`src/rtl/pdu_input_front.sv`:
```
// pdu_input_front: board input front end for the PDU.
//   Synchronises and debounces five buttons and sixteen switches, turns button
//   presses into one-cycle command pulses, and turns switch events into hex
//   digits shifted into a 32-bit entry buffer.
//
// Optional build macro:
//   SW_BOTH_EDGE_EN - when defined, both rising and falling edges of a debounced
//                     switch enter its digit; otherwise only rising edges do.
//
// Ports:
//   clk        system clock
//   rst        synchronous reset, active-high
//   btn_step   raw step button
//   btn_cont   raw continue button
//   btn_chk    raw check button
//   btn_ent    raw enter button
//   btn_del    raw delete button
//   sw[15:0]   raw hex-entry switches
//   step_p     one-cycle pulse per step press
//   cont_p     one-cycle pulse per continue press
//   chk_p      one-cycle pulse per check press
//   ent_p      one-cycle pulse per enter press; din is the entered value meanwhile
//   del_p      one-cycle pulse per delete press
//   din        entry buffer, most recent digit in [3:0]
//   digit_cnt  number of digits held, 0..8
module pdu_input_front #(
    parameter int unsigned DB_CYCLES = 1000000
) (
    input  logic        clk,
    input  logic        rst,
    input  logic        btn_step,
    input  logic        btn_cont,
    input  logic        btn_chk,
    input  logic        btn_ent,
    input  logic        btn_del,
    input  logic [15:0] sw,
    output logic        step_p,
    output logic        cont_p,
    output logic        chk_p,
    output logic        ent_p,
    output logic        del_p,
    output logic [31:0] din,
    output logic [3:0]  digit_cnt
);

    localparam int unsigned NBTN = 5;
    localparam int unsigned NSW  = 16;
    localparam int unsigned NIN  = NBTN + NSW;
    localparam int unsigned CW   = $clog2(DB_CYCLES + 1);
    localparam logic [CW-1:0] CNT_LAST = CW'(DB_CYCLES - 1);
    localparam logic [3:0] MAX_DIGITS = 4'd8;

    // Bit map of the combined input vector: buttons in [4:0], switches in [20:5]
    localparam int unsigned B_ENT = 3;
    localparam int unsigned B_DEL = 4;

    logic [NIN-1:0]  raw;
    logic [NIN-1:0]  s1;
    logic [NIN-1:0]  s2;
    logic [NIN-1:0]  stable;
    logic [NIN-1:0]  stable_n;
    logic [CW-1:0]   db_cnt   [NIN];
    logic [CW-1:0]   db_cnt_n [NIN];

    logic [NBTN-1:0] pulse;
    logic [NBTN-1:0] pulse_n;
    logic [NSW-1:0]  sw_ev;
    logic            dig_vld;
    logic            dig_vld_n;
    logic [3:0]      dig_idx;
    logic [3:0]      dig_idx_n;

    logic [31:0]     din_n;
    logic [3:0]      digit_cnt_n;

    assign raw = {sw, btn_del, btn_ent, btn_chk, btn_cont, btn_step};

    // Debounce: accept s2 after DB_CYCLES consecutive mismatching edges
    always_comb begin
        stable_n = stable;
        for (int i = 0; i < int'(NIN); i++) begin
            db_cnt_n[i] = '0;
            if (s2[i] != stable[i]) begin
                if (db_cnt[i] == CNT_LAST) begin
                    stable_n[i] = s2[i];
                end else begin
                    db_cnt_n[i] = db_cnt[i] + CW'(1);
                end
            end
        end
    end

    // Edge detect on the next stable value so pulses leave a register directly
    always_comb begin
        pulse_n = stable_n[NBTN-1:0] & ~stable[NBTN-1:0];
`ifdef SW_BOTH_EDGE_EN
        sw_ev   = stable_n[NIN-1:NBTN] ^ stable[NIN-1:NBTN];
`else
        sw_ev   = stable_n[NIN-1:NBTN] & ~stable[NIN-1:NBTN];
`endif
    end

    // Lowest-index switch event wins; scanning downward leaves the lowest hit
    always_comb begin
        dig_vld_n = |sw_ev;
        dig_idx_n = '0;
        for (int i = int'(NSW) - 1; i >= 0; i--) begin
            if (sw_ev[i]) begin
                dig_idx_n = 4'(i);
            end
        end
    end

    // Entry buffer: updates on the edge closing a pulse cycle, ent > del > digit
    always_comb begin
        din_n       = din;
        digit_cnt_n = digit_cnt;
        if (pulse[B_ENT]) begin
            din_n       = '0;
            digit_cnt_n = '0;
        end else if (pulse[B_DEL]) begin
            if (digit_cnt != 4'd0) begin
                din_n       = {4'h0, din[31:4]};
                digit_cnt_n = digit_cnt - 4'd1;
            end
        end else if (dig_vld) begin
            din_n = {din[27:0], dig_idx};
            if (digit_cnt != MAX_DIGITS) begin
                digit_cnt_n = digit_cnt + 4'd1;
            end
        end
    end

    // State registers
    always_ff @(posedge clk) begin
        if (rst) begin
            s1        <= '0;
            s2        <= '0;
            stable    <= '0;
            pulse     <= '0;
            dig_vld   <= 1'b0;
            dig_idx   <= '0;
            din       <= '0;
            digit_cnt <= '0;
            for (int i = 0; i < int'(NIN); i++) begin
                db_cnt[i] <= '0;
            end
        end else begin
            s1        <= raw;
            s2        <= s1;
            stable    <= stable_n;
            pulse     <= pulse_n;
            dig_vld   <= dig_vld_n;
            dig_idx   <= dig_idx_n;
            din       <= din_n;
            digit_cnt <= digit_cnt_n;
            for (int i = 0; i < int'(NIN); i++) begin
                db_cnt[i] <= db_cnt_n[i];
            end
        end
    end

    assign step_p = pulse[0];
    assign cont_p = pulse[1];
    assign chk_p  = pulse[2];
    assign ent_p  = pulse[B_ENT];
    assign del_p  = pulse[B_DEL];

endmodule

```
`config.mk`:
```
export PLATFORM = ihp-sg13g2
export DESIGN_NAME = pdu_input_front
export DESIGN_NICKNAME = d
export VERILOG_FILES = /design/src/rtl/pdu_input_front.sv
export SDC_FILE = /design/constraint.sdc
export NUM_CORES = 1
export LEC_CHECK = 0
export BUFFER_PORTS_ARGS = -buffer_cell sg13g2_buf_2
export CORE_ASPECT_RATIO = 1.1
export CORE_MARGIN = 20
export CORE_UTILIZATION = 51
export CTS_BUF_LIST = sg13g2_buf_8
export DETAILED_ROUTE_END_ITERATION = 6
export PLACE_DENSITY_LB_ADDON = 0.15
export SYNTH_ARGS = -nofsm -noshare
export SYNTH_HDL_FRONTEND = slang
export SYNTH_SLANG_ARGS = --single-unit
```
`constraint.sdc`:
```
create_clock -name clk -period 2.26 [get_ports clk]
set_input_delay 0.339 -clock clk [delete_from_list [all_inputs] [get_ports clk]]
set_output_delay 0.339 -clock clk [all_outputs]
set_load 0.03 [all_outputs]
```
### Word level (Yosys, flattened, before mapping)

Memories as Yosys holds them, arrays and structs flattened.
Index checks and enable logic that the tools add are counted.

* register bits after elaboration: 109
* RAM bits: 420
* bits of input ports: 23
* output and inout port bits: 41
* word-level logic and storage cells: 245
* memories kept: 1

* $add $sub $neg: 23
* equality and inequality tests: 44
* mux-type cells: 130
* bitwise operators: 25
* reductions and logical operators: 11

Memory list
* db_cnt: words 21, width 20, rd ports 21, clocked after Yosys merged registers in 0, wr ports 21, RTL line 62 `logic [CW-1:0] db_cnt [NIN];`

Operators with widths (number)
* 20-bit 2-to-1 mux: 63
* 20-bit by 1-bit adder with 20-bit output, second input constant: 21
* 20-bit equality test, second input constant: 21
* 32-bit 2-to-1 mux: 3
* 4-bit 2-to-1 mux: 12
* 1-bit 2-to-1 mux: 46
* 1-bit != test: 21
* 1-bit bitwise OR: 21
* 16-bit bitwise AND: 1
* 16-bit inverter: 1
* 16-bit OR reduction: 1
* 3-bit 2-to-1 mux: 4
* 9-bit OR reduction: 1
* 5-bit bitwise AND: 1
* 5-bit inverter: 1
* 5-bit OR reduction: 1
* 4-bit by 1-bit adder with 4-bit output, second input constant: 1
* 2-bit 2-to-1 mux: 2
* 4-bit != test, second input constant: 1
* 2-bit nonzero test: 2
* 4-bit nonzero test: 1
* 2-bit OR reduction: 2
* 4-bit by 1-bit subtractor with 4-bit output, second input constant: 1
* 3-bit AND reduction: 1
* other kinds (3): 3

### Longest topological paths before layout

Gate-level depths: netlist (run 1).
An unclocked memory read counts as a cell.

* depth after elaboration: 20
* gate-level depth with buffers: 14
* depth with buffers taken out: 8

### Least setup slack after synthesis (run 1)

No wires, ideal clock.

* path kind: reg2reg
* start: mem db_cnt[0][100] (netlist bit)
* end: mem db_cnt[0][119] (netlist bit)
* library setup time: 122 ps
* arrival: 1541 ps
* data required time: 2138 ps
* setup slack: 597 ps
* stages on the path, launching flop included: 13
* path buffers: 4
* clock period less this slack: 1663 ps
* cell sequence: dfrbpq_1 buf_16 nand4_1 buf_4 nor3_2 and2_2 buf_8 and3_2 buf_8 and3_2 nand4_1 or3_1 a21oi_2

RTL lines (RTL line)
* start, declared: 62

==> run summary, run 1 <==
The run finished, with violations left. The checks that failed: fanout limit. The detailed router finished its first iteration with 586 violations.

In this run, synthesis produced a sequential element count of 529. The average via count per standard cell came out at 5.179. Buffers inserted to repair hold after CTS numbered 0. The max-fanout violation count came out at 1. The core region is 90960 um^2. The startpoint identified for the worst register-to-register timing path is db_cnt[2][80]$_SDFF_PP0_. The combinational group share of total power was 0.012. The worst hold-check path type was in -> reg. The switching part of the total power was 0.1367; the cell row count was 83. In this run the tool buffered the top-level ports with 63 buffer cells. For the data required time of the critical path, the log shows 2.51 ns. At the end of routability-driven placement, the weighted congestion stood at 0.4850. The start point of the critical path was db_cnt[2][80]$_SDFF_PP0_. The number of primary I/O pins was 64; the Metal2 wire length was 34180 um.

The tools report the Metal3 wire length as 25770 um. The power density of the placed cells came out at 355.7 nW/um^2. The total clock buffers created by CTS came out at 84. After layout, the design draws a total of 0.01844 W.

Initial antenna violation count: 0. The worst setup path is captured at a flop. The maximum ir drop on the vdd rail was 0.006394 V; the maximum operating frequency was 0.5809 GHz. The per-instance average area after synthesis came out at 17.57 um^2. Entering global routing, the biggest net connects 17 pins.

The net total in the final layout is 3179. The first global-routing pass estimated 100400 um of wire. Across the placement rows, the number of tap cells is 0.

The critical path startpoint category is a flop. The total setup violations reported at the end of the flow is 0, and the number of sinks on the clock net is 529. In this run, post-CTS repair resized a total of 0 instances. The run gives 0 as the sum of overflow across all layers after global routing. For the total count of hold-check failures in the final report, the log shows 0. Starting density of the core: 0.5206. The longest clock path from root to sink contains 3 buffers. Along the worst path, the maximum fanout reaches 5.

Setup repair after global routing left no endpoint under its margin. For the worst-skew pair, the clock arrives at the later sink with an insertion delay of 0.37 ns. The logs give 0.5473 for the post-synthesis sequential area ratio and 0 ns for the setup TNS after final layout. The mapped netlist covers 47350 um^2.

The tools report the root cell of the clock tree as sg13g2_buf_8. The clock slew seen by the registers of the worst setup and hold paths is 0.03 ns, and the number of global-route vias before repair is 17008. Among all flip-flop cells after synthesis, the most frequent one is sg13g2_dfrbpq_1.

For the pin with the worst max-slew slack, the measured transition is 0.3290 ns. The first TritonRoute pass finished after 5 iterations. For the worst setup path, the data arrival time is 1.97 ns.

For the final max-slew violation count, the log shows 0. The remaining antenna violation count after routing is 0, and the deepest level of the CTS H-tree is 4. The number of cells produced by synthesis was 2695; the share of the clock period used by the worst path after layout was 0.7617.

The logs give 0.690 for the power share of the sequential group and 0 for the number of buffers inserted to repair setup after CTS. For the count of unique library cells instantiated by Yosys, the log shows 39. TritonCTS built the clock tree. The amount of wire on Metal4 after detailed routing came out at 611 um. The number of antenna diodes in the final layout is 0. The logs give 0 for the number of design rule violations left after detail routing and 60560 um for the overall routed net length. Across the run, the number of max-cap violations was 0.

The final route contains 16412 vias. The yosys synthesis warning count was 2; the die extent in x was 330.5 um. The fraction of the core area covered by cells at the end of the flow is 0.5700. The worst-case headroom to the max-slew limit is 0.8688.

The worst clock skew is 0.01247 ns, and the share of power burned in the clock network is 0.297. The internal reg-to-reg setup slack was 0.54 ns. The share of final-layout standard cells stronger than drive strength 1 is 0.06564, and the final routed wire length divided by cell count is 19.11 um.

The worst hold path begins at sw[15]. The analysis attributes to cell leakage a power of 2652 nW. The die area is 118900 um^2. The highest layer touched by signal routing is Metal4. The routed design could run at a clock period as short as 1.721 ns.

From synthesis to final layout, the design area changed by 9.499%. The HPWL reported at the end of detailed placement is 45530 um, and the die height is 359.6 um. For the cell-internal power, the log shows 0.01592 W. The critical path is of the reg -> reg type.

The total global routing track utilization came out at 0.06771. In this run the power spent charging and discharging nets is 0.002522 W.
[metrics by stage]
step	cell area (um^2)	worst slack, ns	cells	hold WS (ns)
finish	51850	0.5386	3169	0.1204
global route	51850	0.3633	3169	0.04241
CTS	51850	0.5159	3169	0.05868
detailed placement	49540	0.5352	3070	0.2499
global placement	49540	0.5574	3070	0.2505
floorplan	51180	0.5969	3223	0.2464
[synthesized netlist by cell type, types with 17 or more instances]
master | number | area share
sg13g2_xnor2_1 | 219 | 0.067
sg13g2_a21oi_1 | 87 | 0.017
sg13g2_buf_1 | 186 | 0.029
sg13g2_nor3_2 | 18 | 0.0062
sg13g2_and4_1 | 38 | 0.012
sg13g2_nor2b_1 | 66 | 0.013
sg13g2_buf_8 | 22 | 0.011
sg13g2_nor4_1 | 45 | 0.010
sg13g2_and3_1 | 32 | 0.0086
sg13g2_nand3_1 | 103 | 0.020
sg13g2_nor2_1 | 510 | 0.078
sg13g2_nand2_1 | 171 | 0.026
sg13g2_xor2_1 | 199 | 0.061
sg13g2_and2_1 | 81 | 0.016
sg13g2_nand2b_1 | 34 | 0.0065
sg13g2_nand4_1 | 95 | 0.022
sg13g2_buf_2 | 73 | 0.014
sg13g2_inv_1 | 81 | 0.0093
sg13g2_buf_4 | 17 | 0.0052
sg13g2_dfrbpq_1 | 529 | 0.55
[state kept, by name (all words and copies together) (netlist names), 4 cells and up]
name,cells
digit_cnt,4
din,32
stable,21
dig_idx,4
s2,21
pulse,5
db_cnt,420
s1,21
[path summary, 6_finish.rpt]
kind              cells after the start                        to
hold reg to reg                       1         s2[15]$_SDFF_PP0_
setup / recovery                      8  db_cnt[2][99]$_SDFF_PP0_
setup reg to reg                      8  db_cnt[2][99]$_SDFF_PP0_
hold / removal                        2         s1[20]$_SDFF_PP0_
[kinds of logic (layout without fill, tap and decap cells)]
group | Yosys count | in the layout | share of synthesized area
compound gates | 106 | 106 | 0.02065
buf+inv | 380 | 326 | 0.06893
mux | 4 | 4 | 0.001533
other cells | 1 | 529 | 0.0001533
flops | 529 | 529 | 0.5473
simple gates | 1257 | 1257 | 0.2333
xor+xnor | 418 | 418 | 0.1281
[per-layer routing]
layer,vias to the layer above,GRT usage
Metal5,-,0
Metal1,9395,-
Metal3,124,0.1088
Metal4,0,0.00007164
Metal2,6893,0.1676
[placed cells by master (no fill, tap or decap), drive strengths merged, types with 34 or more instances in the layout]
| cell | instances |
|---|---|
| dfrbpq | 529 |
| tiehi | 529 |
| nor2 | 520 |
| buf | 243 |
| xnor2 | 219 |
| xor2 | 199 |
| nand2 | 175 |
| nand3 | 103 |
| nand4 | 95 |
| a21oi | 88 |
| inv | 83 |
| and2 | 82 |
| nor2b | 67 |
| nor4 | 52 |
| and4 | 39 |
| nand2b | 34 |
| and3 | 34 |
| nor3 | 34 |
[power by group through the flow]
stage | Clock (W) | Sequential, W | Combinational [W]
finish | 0.00549 | 0.0127 | 0.000230
global route | 0.00601 | 0.0127 | 0.000271
CTS | 0.00564 | 0.0127 | 0.000220
detailed placement | 0 | 0.0129 | 0.000219
global placement | 0 | 0.0129 | 0.000217
floorplan | 0 | 0.0128 | 0.000193
[final cells by class]
class	instances	area (um^2)
fillers	4812	39110
flip-flops and latches	529	25920
multi-input cells	1785	18170
tie cells	529	3839
clock buffers	97	2288
repair buffers	146	1178
inverters	81	440.9
clock inverters	2	23.59
[critical path, cell delays in order (launching register included)]
cell and delay, ns:
sg13g2_dfrbpq_1 0.22, sg13g2_nand4_1 0.31, sg13g2_nor3_2 0.23, sg13g2_and4_1 0.25, sg13g2_and2_1 0.15, sg13g2_and4_1 0.19
sg13g2_nand2_1 0.07, sg13g2_xor2_1 0.11, sg13g2_nor2_1 0.05
No activity file was read; power rests on OpenSTA's default activity.
==> inputs of run 2 (changes only) <==
--- a/config.mk
+++ b/config.mk
@@ -5,6 +5,7 @@
 export SDC_FILE = /design/constraint.sdc
 export NUM_CORES = 1
 export LEC_CHECK = 0
+export ABC_AREA = 1
 export BUFFER_PORTS_ARGS = -buffer_cell sg13g2_buf_2
 export CORE_ASPECT_RATIO = 1.1
 export CORE_MARGIN = 20
==> constraint.sdc (replaced) <==
create_clock -name clk -period 1.6 [get_ports clk]
set_input_delay 0.24 -clock clk [delete_from_list [all_inputs] [get_ports clk]]
set_output_delay 0.24 -clock clk [all_outputs]
set_load 0.03 [all_outputs]
==> run 2 against run 1 <==
The run ends with fanout limit, setup timing unresolved. Hold slack worse by 0.058 ns. Via count up 17%. Register-to-register slack worse by 0.69 ns. Critical path depth up 14. Critical path type unchanged.
==> run summary, run 2 <==
The multi-input gate area in the final layout came out at 16740 um^2. After the first detailed-routing iteration, the DRC count stood at 640. The deepest level of the CTS H-tree was 4. Entering global routing, the biggest net connects 17 pins. The pre-antenna-repair detailed-routing pass consisted of 4 iterations. The area growth from synthesis to layout works out to 25.71%.

Arrival time of the worst setup path: 1.98 ns. In the layout the commonest cells are 529 x sg13g2_tiehi, 506 x sg13g2_buf_1, 485 x sg13g2_dfrbpq_1. The most flop-heavy register was db_cnt. Worst hold-check path type: in -> reg. The tools report the number of cells produced by synthesis as 2696.

The worst register-to-register path ends at db_cnt[1][81]$_SDFF_PP0_. The tools report the number of design rule violations left after detail routing as 0. The most area-hungry cell type in the Yosys netlist was sg13g2_dfrbpq_1. Dividing the detail-routed via count by the number of cells gives 4.946. The final worst-path setup slack came out at -0.1470 ns. TritonCTS built the clock tree.

The worst hold path terminates at s1[8]$_SDFF_PP0_. The die area is 112500 um^2. The register with the most flip-flops in the layout has 420 of them.

Launch point of the worst hold path: sw[3]. The mapped netlist covers 44500 um^2. The logs give 1140 um for the amount of wire on Metal4 after detailed routing and 0 for the final max-slew violation count. The tools report the worst setup timing slack at the placement stage as -0.05622 ns. The Metal3 wire length was 24440 um; the total count of hold-check failures in the final report was 0.

The wire length of the first global-routing pass was 107600 um. The top-area cell type share of the netlist area was 0.5823. The tools report the via count as 19215. By area the synthesized netlist is led by sg13g2_dfrbpq_1 58%, sg13g2_nor2_1 8.5%, sg13g2_nor3_1 8.3%. After synthesis, the most frequently instantiated cells are 529 x sg13g2_dfrbpq_1, 522 x sg13g2_nor2_1, 407 x sg13g2_nor3_1, 342 x sg13g2_inv_1, 146 x sg13g2_nand2_2. The sequential cell area is 25990 um^2. In the final timing run, aggregate negative setup slack is -0.8986 ns. Cell area reported after detailed placement: 50330 um^2.

The number of primary I/O pins was 64; the buffer levels on the longest clock path was 3. The share of final-layout standard cells stronger than drive strength 1 came out at 0.1848. After filler insertion, the fill cell instance count of the layout stands at 4335.

The largest registers in the layout are db_cnt x420, din x32. Clock skew on the completed layout was measured at 0.007805 ns. Max-fanout violation count: 1. Across all register-to-register paths, the minimum setup slack is -0.15 ns. For the post-synthesis sequential area ratio, the log shows 0.5823. For the weighted congestion at the end of routability-driven global placement, the log shows 0.4702. The type of destination of the critical path was a flop. The checks that failed: fanout limit, setup timing.

The run gives 0.5167 as the starting density of the core. The total clock buffers created by CTS is 84. The library cell used most frequently in the layout, excluding fill and tap cells, is sg13g2_tiehi. Dividing the detail-routed wire length by the instance count gives 17.22 um. Setup repair after global routing could not meet its margin everywhere. For this run the aggregate overflow at the end of global routing stands at 0. The startpoint identified for the worst register-to-register timing path is db_cnt[1][81]$_SDFF_PP0_. After detailed routing, the wire length on Metal2 is 41330 um. Setup violations remaining at the end of the flow were counted as 24.

The count of unique library cells instantiated by Yosys is 33. The repair_antennas step left the layout with diodes totalling 0. The remaining antenna violation count after routing was 0; the die height was 349.8 um. sg13g2_dfrbpq_1 is the most common cell in the netlist.

In this run the worst path has a maximum fanout of 2. The logs give 0.02609 W for the total power and 0.007525 V for the maximum ir drop on the vdd rail. The share of the clock period used by the worst path after layout was 1.092. The worst hold path cell count is 2.

For the total global routing track utilization, the log shows 0.07510. Input and output buffers added on the ports amount to 63. The run finished, with violations left.

The number of global-route vias before repair is 18867. The finished cells cover 55940 um^2. The net total in the final layout was 3895; the HPWL reported at the end of detailed placement was 47510 um. The overall routed net length came out at 66910 um.

The synthesized design contains 529 register bits. The run gives 1.83 ns as the data required time of the critical path. After floorplanning, the core was sized to cover 86120 um^2. At the later pin of the worst-skew pair, clock insertion delay measures 0.36 ns.

For the maximum operating frequency, the log shows 0.5724 GHz. For the yosys synthesis warning count, the log shows 2. CTS placed an instance of sg13g2_buf_8 at the clock tree root.

The count of inserted tapcells is 0, and the number of sinks on the clock net is 529. Leading register cell type out of synthesis: sg13g2_dfrbpq_1. STA classifies the critical path startpoint as a flop.

Clock-pin slew was measured on the worst setup and hold paths at 0.03 ns. By startpoint and endpoint, the worst setup path is classified as reg -> reg. Per-instance average area after synthesis: 16.51 um^2. The pin slew with the least headroom to its limit is 0.3470 ns.

The initial antenna violation count was 0; the time the final worst path needs with I/O delays and setup was 1.747 ns. The number of max-cap violations was 0; the cell row count was 81. The power density of the placed cells works out to 466.3 nW/um^2. The die extent in x works out to 321.7 um.

Worst-case headroom to the max-slew limit: 0.8616. The analysis attributes to cell leakage a power of 2134 nW. The worst register-to-register path has a depth of 22. For the fraction of the core area covered by cells at the end of the flow, the log shows 0.6496.
-- run 2: changes by cell type after synthesis, sizes merged, moves of 37 or more --
cell	change
nand4	-63
inv	+266
buf	-218
nor2b	+100
o21ai	+55
and4	-37
nand2	+60
nor3	+403
xor2	-190
and2	-59
nand3	-79
xnor2	-204
-- run 2: layer usage --
layer | up-vias | global-route usage | share of wire
Metal2 | 8032 | 0.2045 | 0.62
Metal1 | 10966 | - | -
Metal4 | 0 | 0.0009099 | 0.017
Metal5 | - | 0 | 0
Metal3 | 217 | 0.1054 | 0.37
-- run 2: timing repair --
action                                  in CTS  in global routing
pin swaps                                   39                114
setup buffers                              188                161
resized for setup                           33                191
hold buffers                                14                  6
endpoints found under the setup margin      31                146
hold endpoints to repair                    14                  6
-- run 2: through the flow --
stage          cells  hold slack (ns)
2_1_floorplan   3224           0.2456
3_3_place_gp    3475           0.2489
3_5_place_dp    3475           0.2510
4_1_cts         3776         0.001975
5_1_grt         3885         0.006565
6_report        3885          0.06223
-- run 2: power by group --
part / internal (W) / switching [W] / total, W
Sequential: 0.0180 / 0.0000219 / 0.0180
Combinational: 0.000109 / 0.000271 / 0.000380
Clock: 0.00446 / 0.00326 / 0.00773
Total: 0.0225 / 0.00356 / 0.0261
-- run 2: worst max-delay path by stage --
stage	start	to	slack (ns)	cells past startpoint
6_report	db_cnt[1][81]$_SDFF_PP0_	db_cnt[1][81]$_SDFF_PP0_	-0.15	22
5_1_grt	db_cnt[1][81]$_SDFF_PP0_	db_cnt[1][81]$_SDFF_PP0_	-0.31	22
4_1_cts	db_cnt[0][140]$_SDFF_PP0_	db_cnt[0][159]$_SDFF_PP0_	-0.03	21
3_5_place_dp	db_cnt[0][141]$_SDFF_PP0_	db_cnt[0][159]$_SDFF_PP0_	-0.06	21
3_3_place_gp	db_cnt[0][0]$_SDFF_PP0_	db_cnt[0][18]$_SDFF_PP0_	0.02	17
2_1_floorplan	db_cnt[2][61]$_SDFF_PP0_	db_cnt[2][79]$_SDFF_PP0_	-0.04	16
-- run 2: cells by family after synthesis --
family          count (synthesis)  synth area share
compound gates                173           0.03539
xor+xnor                       24          0.007828
simple gates                 1537            0.3161
flops                         529            0.5823
mux                             4          0.001631
buf+inv                       428           0.05655
other cells                     1         0.0001631
-- run 2: cell type report --
cell class / instances / area share
flip-flops and latches: 529 / 0.4647
multi-input cells: 1738 / 0.2993
repair buffers: 643 / 0.09117
tie cells: 529 / 0.06863
clock buffers: 97 / 0.04090
inverters: 347 / 0.03493
clock inverters: 2 / 0.0004216
-- run 2: critical path, cell delays in order, from the launching register on --
cell,delay [ns]
sg13g2_dfrbpq_2,0.19
sg13g2_buf_1,0.07
sg13g2_buf_1,0.06
sg13g2_buf_1,0.06
sg13g2_buf_1,0.07
sg13g2_buf_1,0.07
sg13g2_buf_1,0.07
sg13g2_buf_1,0.07
sg13g2_buf_1,0.07
sg13g2_buf_1,0.06
sg13g2_buf_1,0.06
sg13g2_buf_1,0.06
sg13g2_buf_1,0.06
sg13g2_buf_1,0.06
sg13g2_buf_1,0.07
sg13g2_buf_1,0.07
sg13g2_buf_1,0.06
sg13g2_buf_1,0.08
sg13g2_buf_1,0.07
sg13g2_buf_1,0.06
sg13g2_buf_1,0.07
sg13g2_nor2_2,0.04
sg13g2_nor3_2,0.07
==> inputs of run 3 (changes only) <==
--- a/config.mk
+++ b/config.mk
@@ -6,12 +6,11 @@
 export NUM_CORES = 1
 export LEC_CHECK = 0
 export ABC_AREA = 1
-export BUFFER_PORTS_ARGS = -buffer_cell sg13g2_buf_2
 export CORE_ASPECT_RATIO = 1.1
 export CORE_MARGIN = 20
 export CORE_UTILIZATION = 51
-export CTS_BUF_LIST = sg13g2_buf_8
 export DETAILED_ROUTE_END_ITERATION = 6
+export DONT_BUFFER_PORTS = 1
 export PLACE_DENSITY_LB_ADDON = 0.15
 export SYNTH_ARGS = -nofsm -noshare
 export SYNTH_HDL_FRONTEND = slang
==> run 3 against run 2 <==
The flow finishes with violations (hold timing, fanout limit, setup timing). Via count grew 4.5%. Hold slack worse by 0.063 ns. Setup slack worse by 0.016 ns.
==> run summary, run 3 (synthesis results as in run 2) <==
Clock skew on the completed layout was measured at 0.01045 ns. The average via count per standard cell was 5.051. TritonCTS built the clock tree.

During tapcell insertion the tool placed 0 well taps. The total clock buffers created by CTS was 84; the starting density of the core was 0.5167. The power density of the placed cells came out at 530.9 nW/um^2.

Summed over all nets, the switching power comes to 0.004361 W. Across the run, the number of max-cap violations was 0. The Metal4 usage was 0.002426; the number of design rule violations left after detail routing was 0. In this run the vertical extent of the chip is 349.8 um. The run gives -0.0009791 ns as the worst hold-check slack.

The total overflow left after global routing is 0. The number of primary I/O pins came out at 64. The final worst-path setup slack is -0.1627 ns, and the standard cell core area is 86120 um^2. Measured in cells, the most critical reg-to-reg path has a length of 21. The analysis attributes to cell leakage a power of 2032 nW.

For this block, the routed nets add up to 73210 um of wire. The final route contains 20089 vias. The net total in the final layout was 3987; the worst hold path cell count was 1. The share of final-layout standard cells stronger than drive strength 1 came out at 0.1793. The worst-case headroom to the max-slew limit was 0.8571. The pin slew with the least headroom to its limit was 0.3583 ns. The share of the clock period used by the worst path after layout was 1.102; the cell-internal power was 0.02697 W.

The tools report the max-fanout violation count as 1. The flow ran to the end, but the final reports show violations. The tools report the maximum ir drop on the vdd rail as 0.01429 V. The worst hold path terminates at pulse[3]$_SDFF_PP0_. Summed over all nets, the half-perimeter wirelength after detailed placement is 46910 um. For the Metal3 global-route usage, the log shows 0.1119.

Setup violations remaining at the end of the flow were counted as 41. The worst hold-check path type is in -> reg. In this run the number of H-tree levels came out at 4. Power share of the sequential group: 0.575. In the layout the commonest cells are 647 x sg13g2_buf_1, 529 x sg13g2_tiehi, 483 x sg13g2_dfrbpq_1. The largest registers in the layout are db_cnt x420, din x32. The fraction of the core area covered by cells at the end of the flow came out at 0.6853. The logs give 0 for the remaining antenna violation count after routing and 56 for the largest net degree at the start of global routing. The total count of hold-check failures in the final report was 1. The data required time of the critical path was 1.79 ns; the top fanout value on the critical path was 3.

The tools report the critical path startpoint category as a flop. The register with the most flip-flops in the final layout is db_cnt. The cell sitting at the root of the clock tree is a sg13g2_buf_16. In this run the critical register-to-register path is launched from db_cnt[0][40]$_SDFF_PP0_. The tools report the buffer levels on the longest clock path as 3.

The tools report the final max-slew violation count as 0. For flop-to-flop paths, the worst setup slack is -0.16 ns. After floorplanning, the core was divided into 81 placement rows. The wire length of the first global-routing pass was 115100 um. The floorplan step defined a die boundary enclosing 112500 um^2.

The logs give 0.414 for the share of power burned in the clock network and 0.011 for the combinational group share of total power. The maximum operating frequency was 0.5673 GHz; the area growth from synthesis to layout was 32.63%. In this run the horizontal extent of the chip is 321.7 um. The tools report the weighted congestion at the end of routability-driven global placement as 0.4711. Setup repair after global routing could not meet its margin everywhere. The clock slew seen by the registers of the worst setup and hold paths is 0.02 ns. The startpoint identified for the worst hold timing path is rst. The iteration count of the initial detailed-routing pass is 4, and the time the final worst path needs with I/O delays and setup is 1.763 ns. In this run the most used layer during global routing was Metal2. For the worst setup path, the data arrival time is 1.95 ns. The final routed wire length divided by cell count is 18.41 um, and the final instance area is 59020 um^2. The final reports fail on hold timing, fanout limit, setup timing. Clock latency of the later-clocked register in the worst-skew pair: 0.33 ns.

By startpoint and endpoint, the worst setup path is classified as reg -> reg. STA classifies the critical path endpoint as a flop. The Metal2 usage in global routing is 0.2218. The number of flip-flops in the largest register was 420; the cell area reported after detailed placement was 49700 um^2.

The DRC violation total after the first TritonRoute iteration is 835. The logs give 529 for the number of sinks on the clock net and 0 for the initial antenna violation count. Leaving out fill and tap cells, the most frequent cell in the layout is sg13g2_buf_1.

The number of port buffers came out at 0. The total global routing track utilization is 0.08113, and the antenna diode count is 0. The number of global-route vias before repair is 19599. The worst register-to-register path ends at db_cnt[0][47]$_SDFF_PP0_.

The switching part of the total power came out at 0.1392.
## run 3: layout make-up
type	instances	area, um^2
timing repair buffer	735	5826
tie	529	3839
fill	4052	27100
multi-input combinational	1738	16920
clock inverter	1	5.443
clock buffer	98	4445
inverter	347	1989
sequential	529	26000
## run 3: critical path, stage by stage, from the launching register on
cell and delay (ns):
sg13g2_dfrbpq_2 0.19, sg13g2_nand2_2 0.05, sg13g2_nor2b_2 0.06, sg13g2_nand2_2 0.06, sg13g2_nor2b_2 0.07, sg13g2_nand2_2 0.07, sg13g2_nor2b_2 0.07, sg13g2_buf_1 0.09
sg13g2_buf_1 0.07, sg13g2_buf_1 0.07, sg13g2_buf_1 0.07, sg13g2_buf_1 0.07, sg13g2_buf_1 0.07, sg13g2_buf_1 0.07, sg13g2_buf_1 0.08, sg13g2_buf_1 0.07
sg13g2_buf_1 0.07, sg13g2_buf_1 0.07, sg13g2_buf_1 0.06, sg13g2_buf_2 0.07, sg13g2_nor2_1 0.04, sg13g2_nor3_2 0.09
## run 3: worst max-delay path by stage
stage,startpoint,end,slack [ns],cells past startpoint
4_1_cts,db_cnt[2][0]$_SDFF_PP0_,db_cnt[2][19]$_SDFF_PP0_,-0.03,19
3_5_place_dp,db_cnt[0][100]$_SDFF_PP0_,db_cnt[0][118]$_SDFF_PP0_,-0.04,18
5_1_grt,db_cnt[0][40]$_SDFF_PP0_,db_cnt[0][47]$_SDFF_PP0_,-0.30,21
2_1_floorplan,db_cnt[2][61]$_SDFF_PP0_,db_cnt[2][79]$_SDFF_PP0_,-0.04,16
6_report,db_cnt[0][40]$_SDFF_PP0_,db_cnt[0][47]$_SDFF_PP0_,-0.16,21
3_3_place_gp,db_cnt[0][20]$_SDFF_PP0_,db_cnt[0][38]$_SDFF_PP0_,0.03,17
## run 3: power groups by stage
stage,Clock [W],Sequential (W),Combinational (W)
after floorplan,0,0.0181,0.000238
after global placement,0,0.0182,0.000267
after detailed placement,0,0.0182,0.000270
after CTS,0.0131,0.0180,0.000313
after global routing,0.0136,0.0180,0.000409
final,0.0130,0.0180,0.000354
## run 3: metal layers
layer   up-vias  wire (um)
Metal5        -          0
Metal4        0       2092
Metal3      342      26320
Metal2     8616      44790
Metal1    11131          -
## run 3: timing repair
item / 4_1_cts / 5_1_grt
endpoints found under the setup margin: 28 / 170
resized for setup: 28 / 271
hold endpoints to repair: 32 / 1
pin swaps: 42 / 128
cloned: 0 / 0
setup buffers: 301 / 248
hold buffers: 23 / 1
## run 3: metrics by stage
stage	TNS, ns	power (W)	setup slack [ns]	hold WS (ns)	cells
final	-1.774	0.03133	-0.1627	-0.0009791	3977
after global routing	-12.84	0.03204	-0.3006	0.01447	3977
after CTS	-0.1202	0.03146	-0.02847	0.004920	3825
after detailed placement	-0.3927	0.01843	-0.03546	0.2538	3403
after global placement	0	0.01842	0.02706	0.2533	3403
after floorplan	-0.1696	0.01838	-0.04347	0.2456	3224
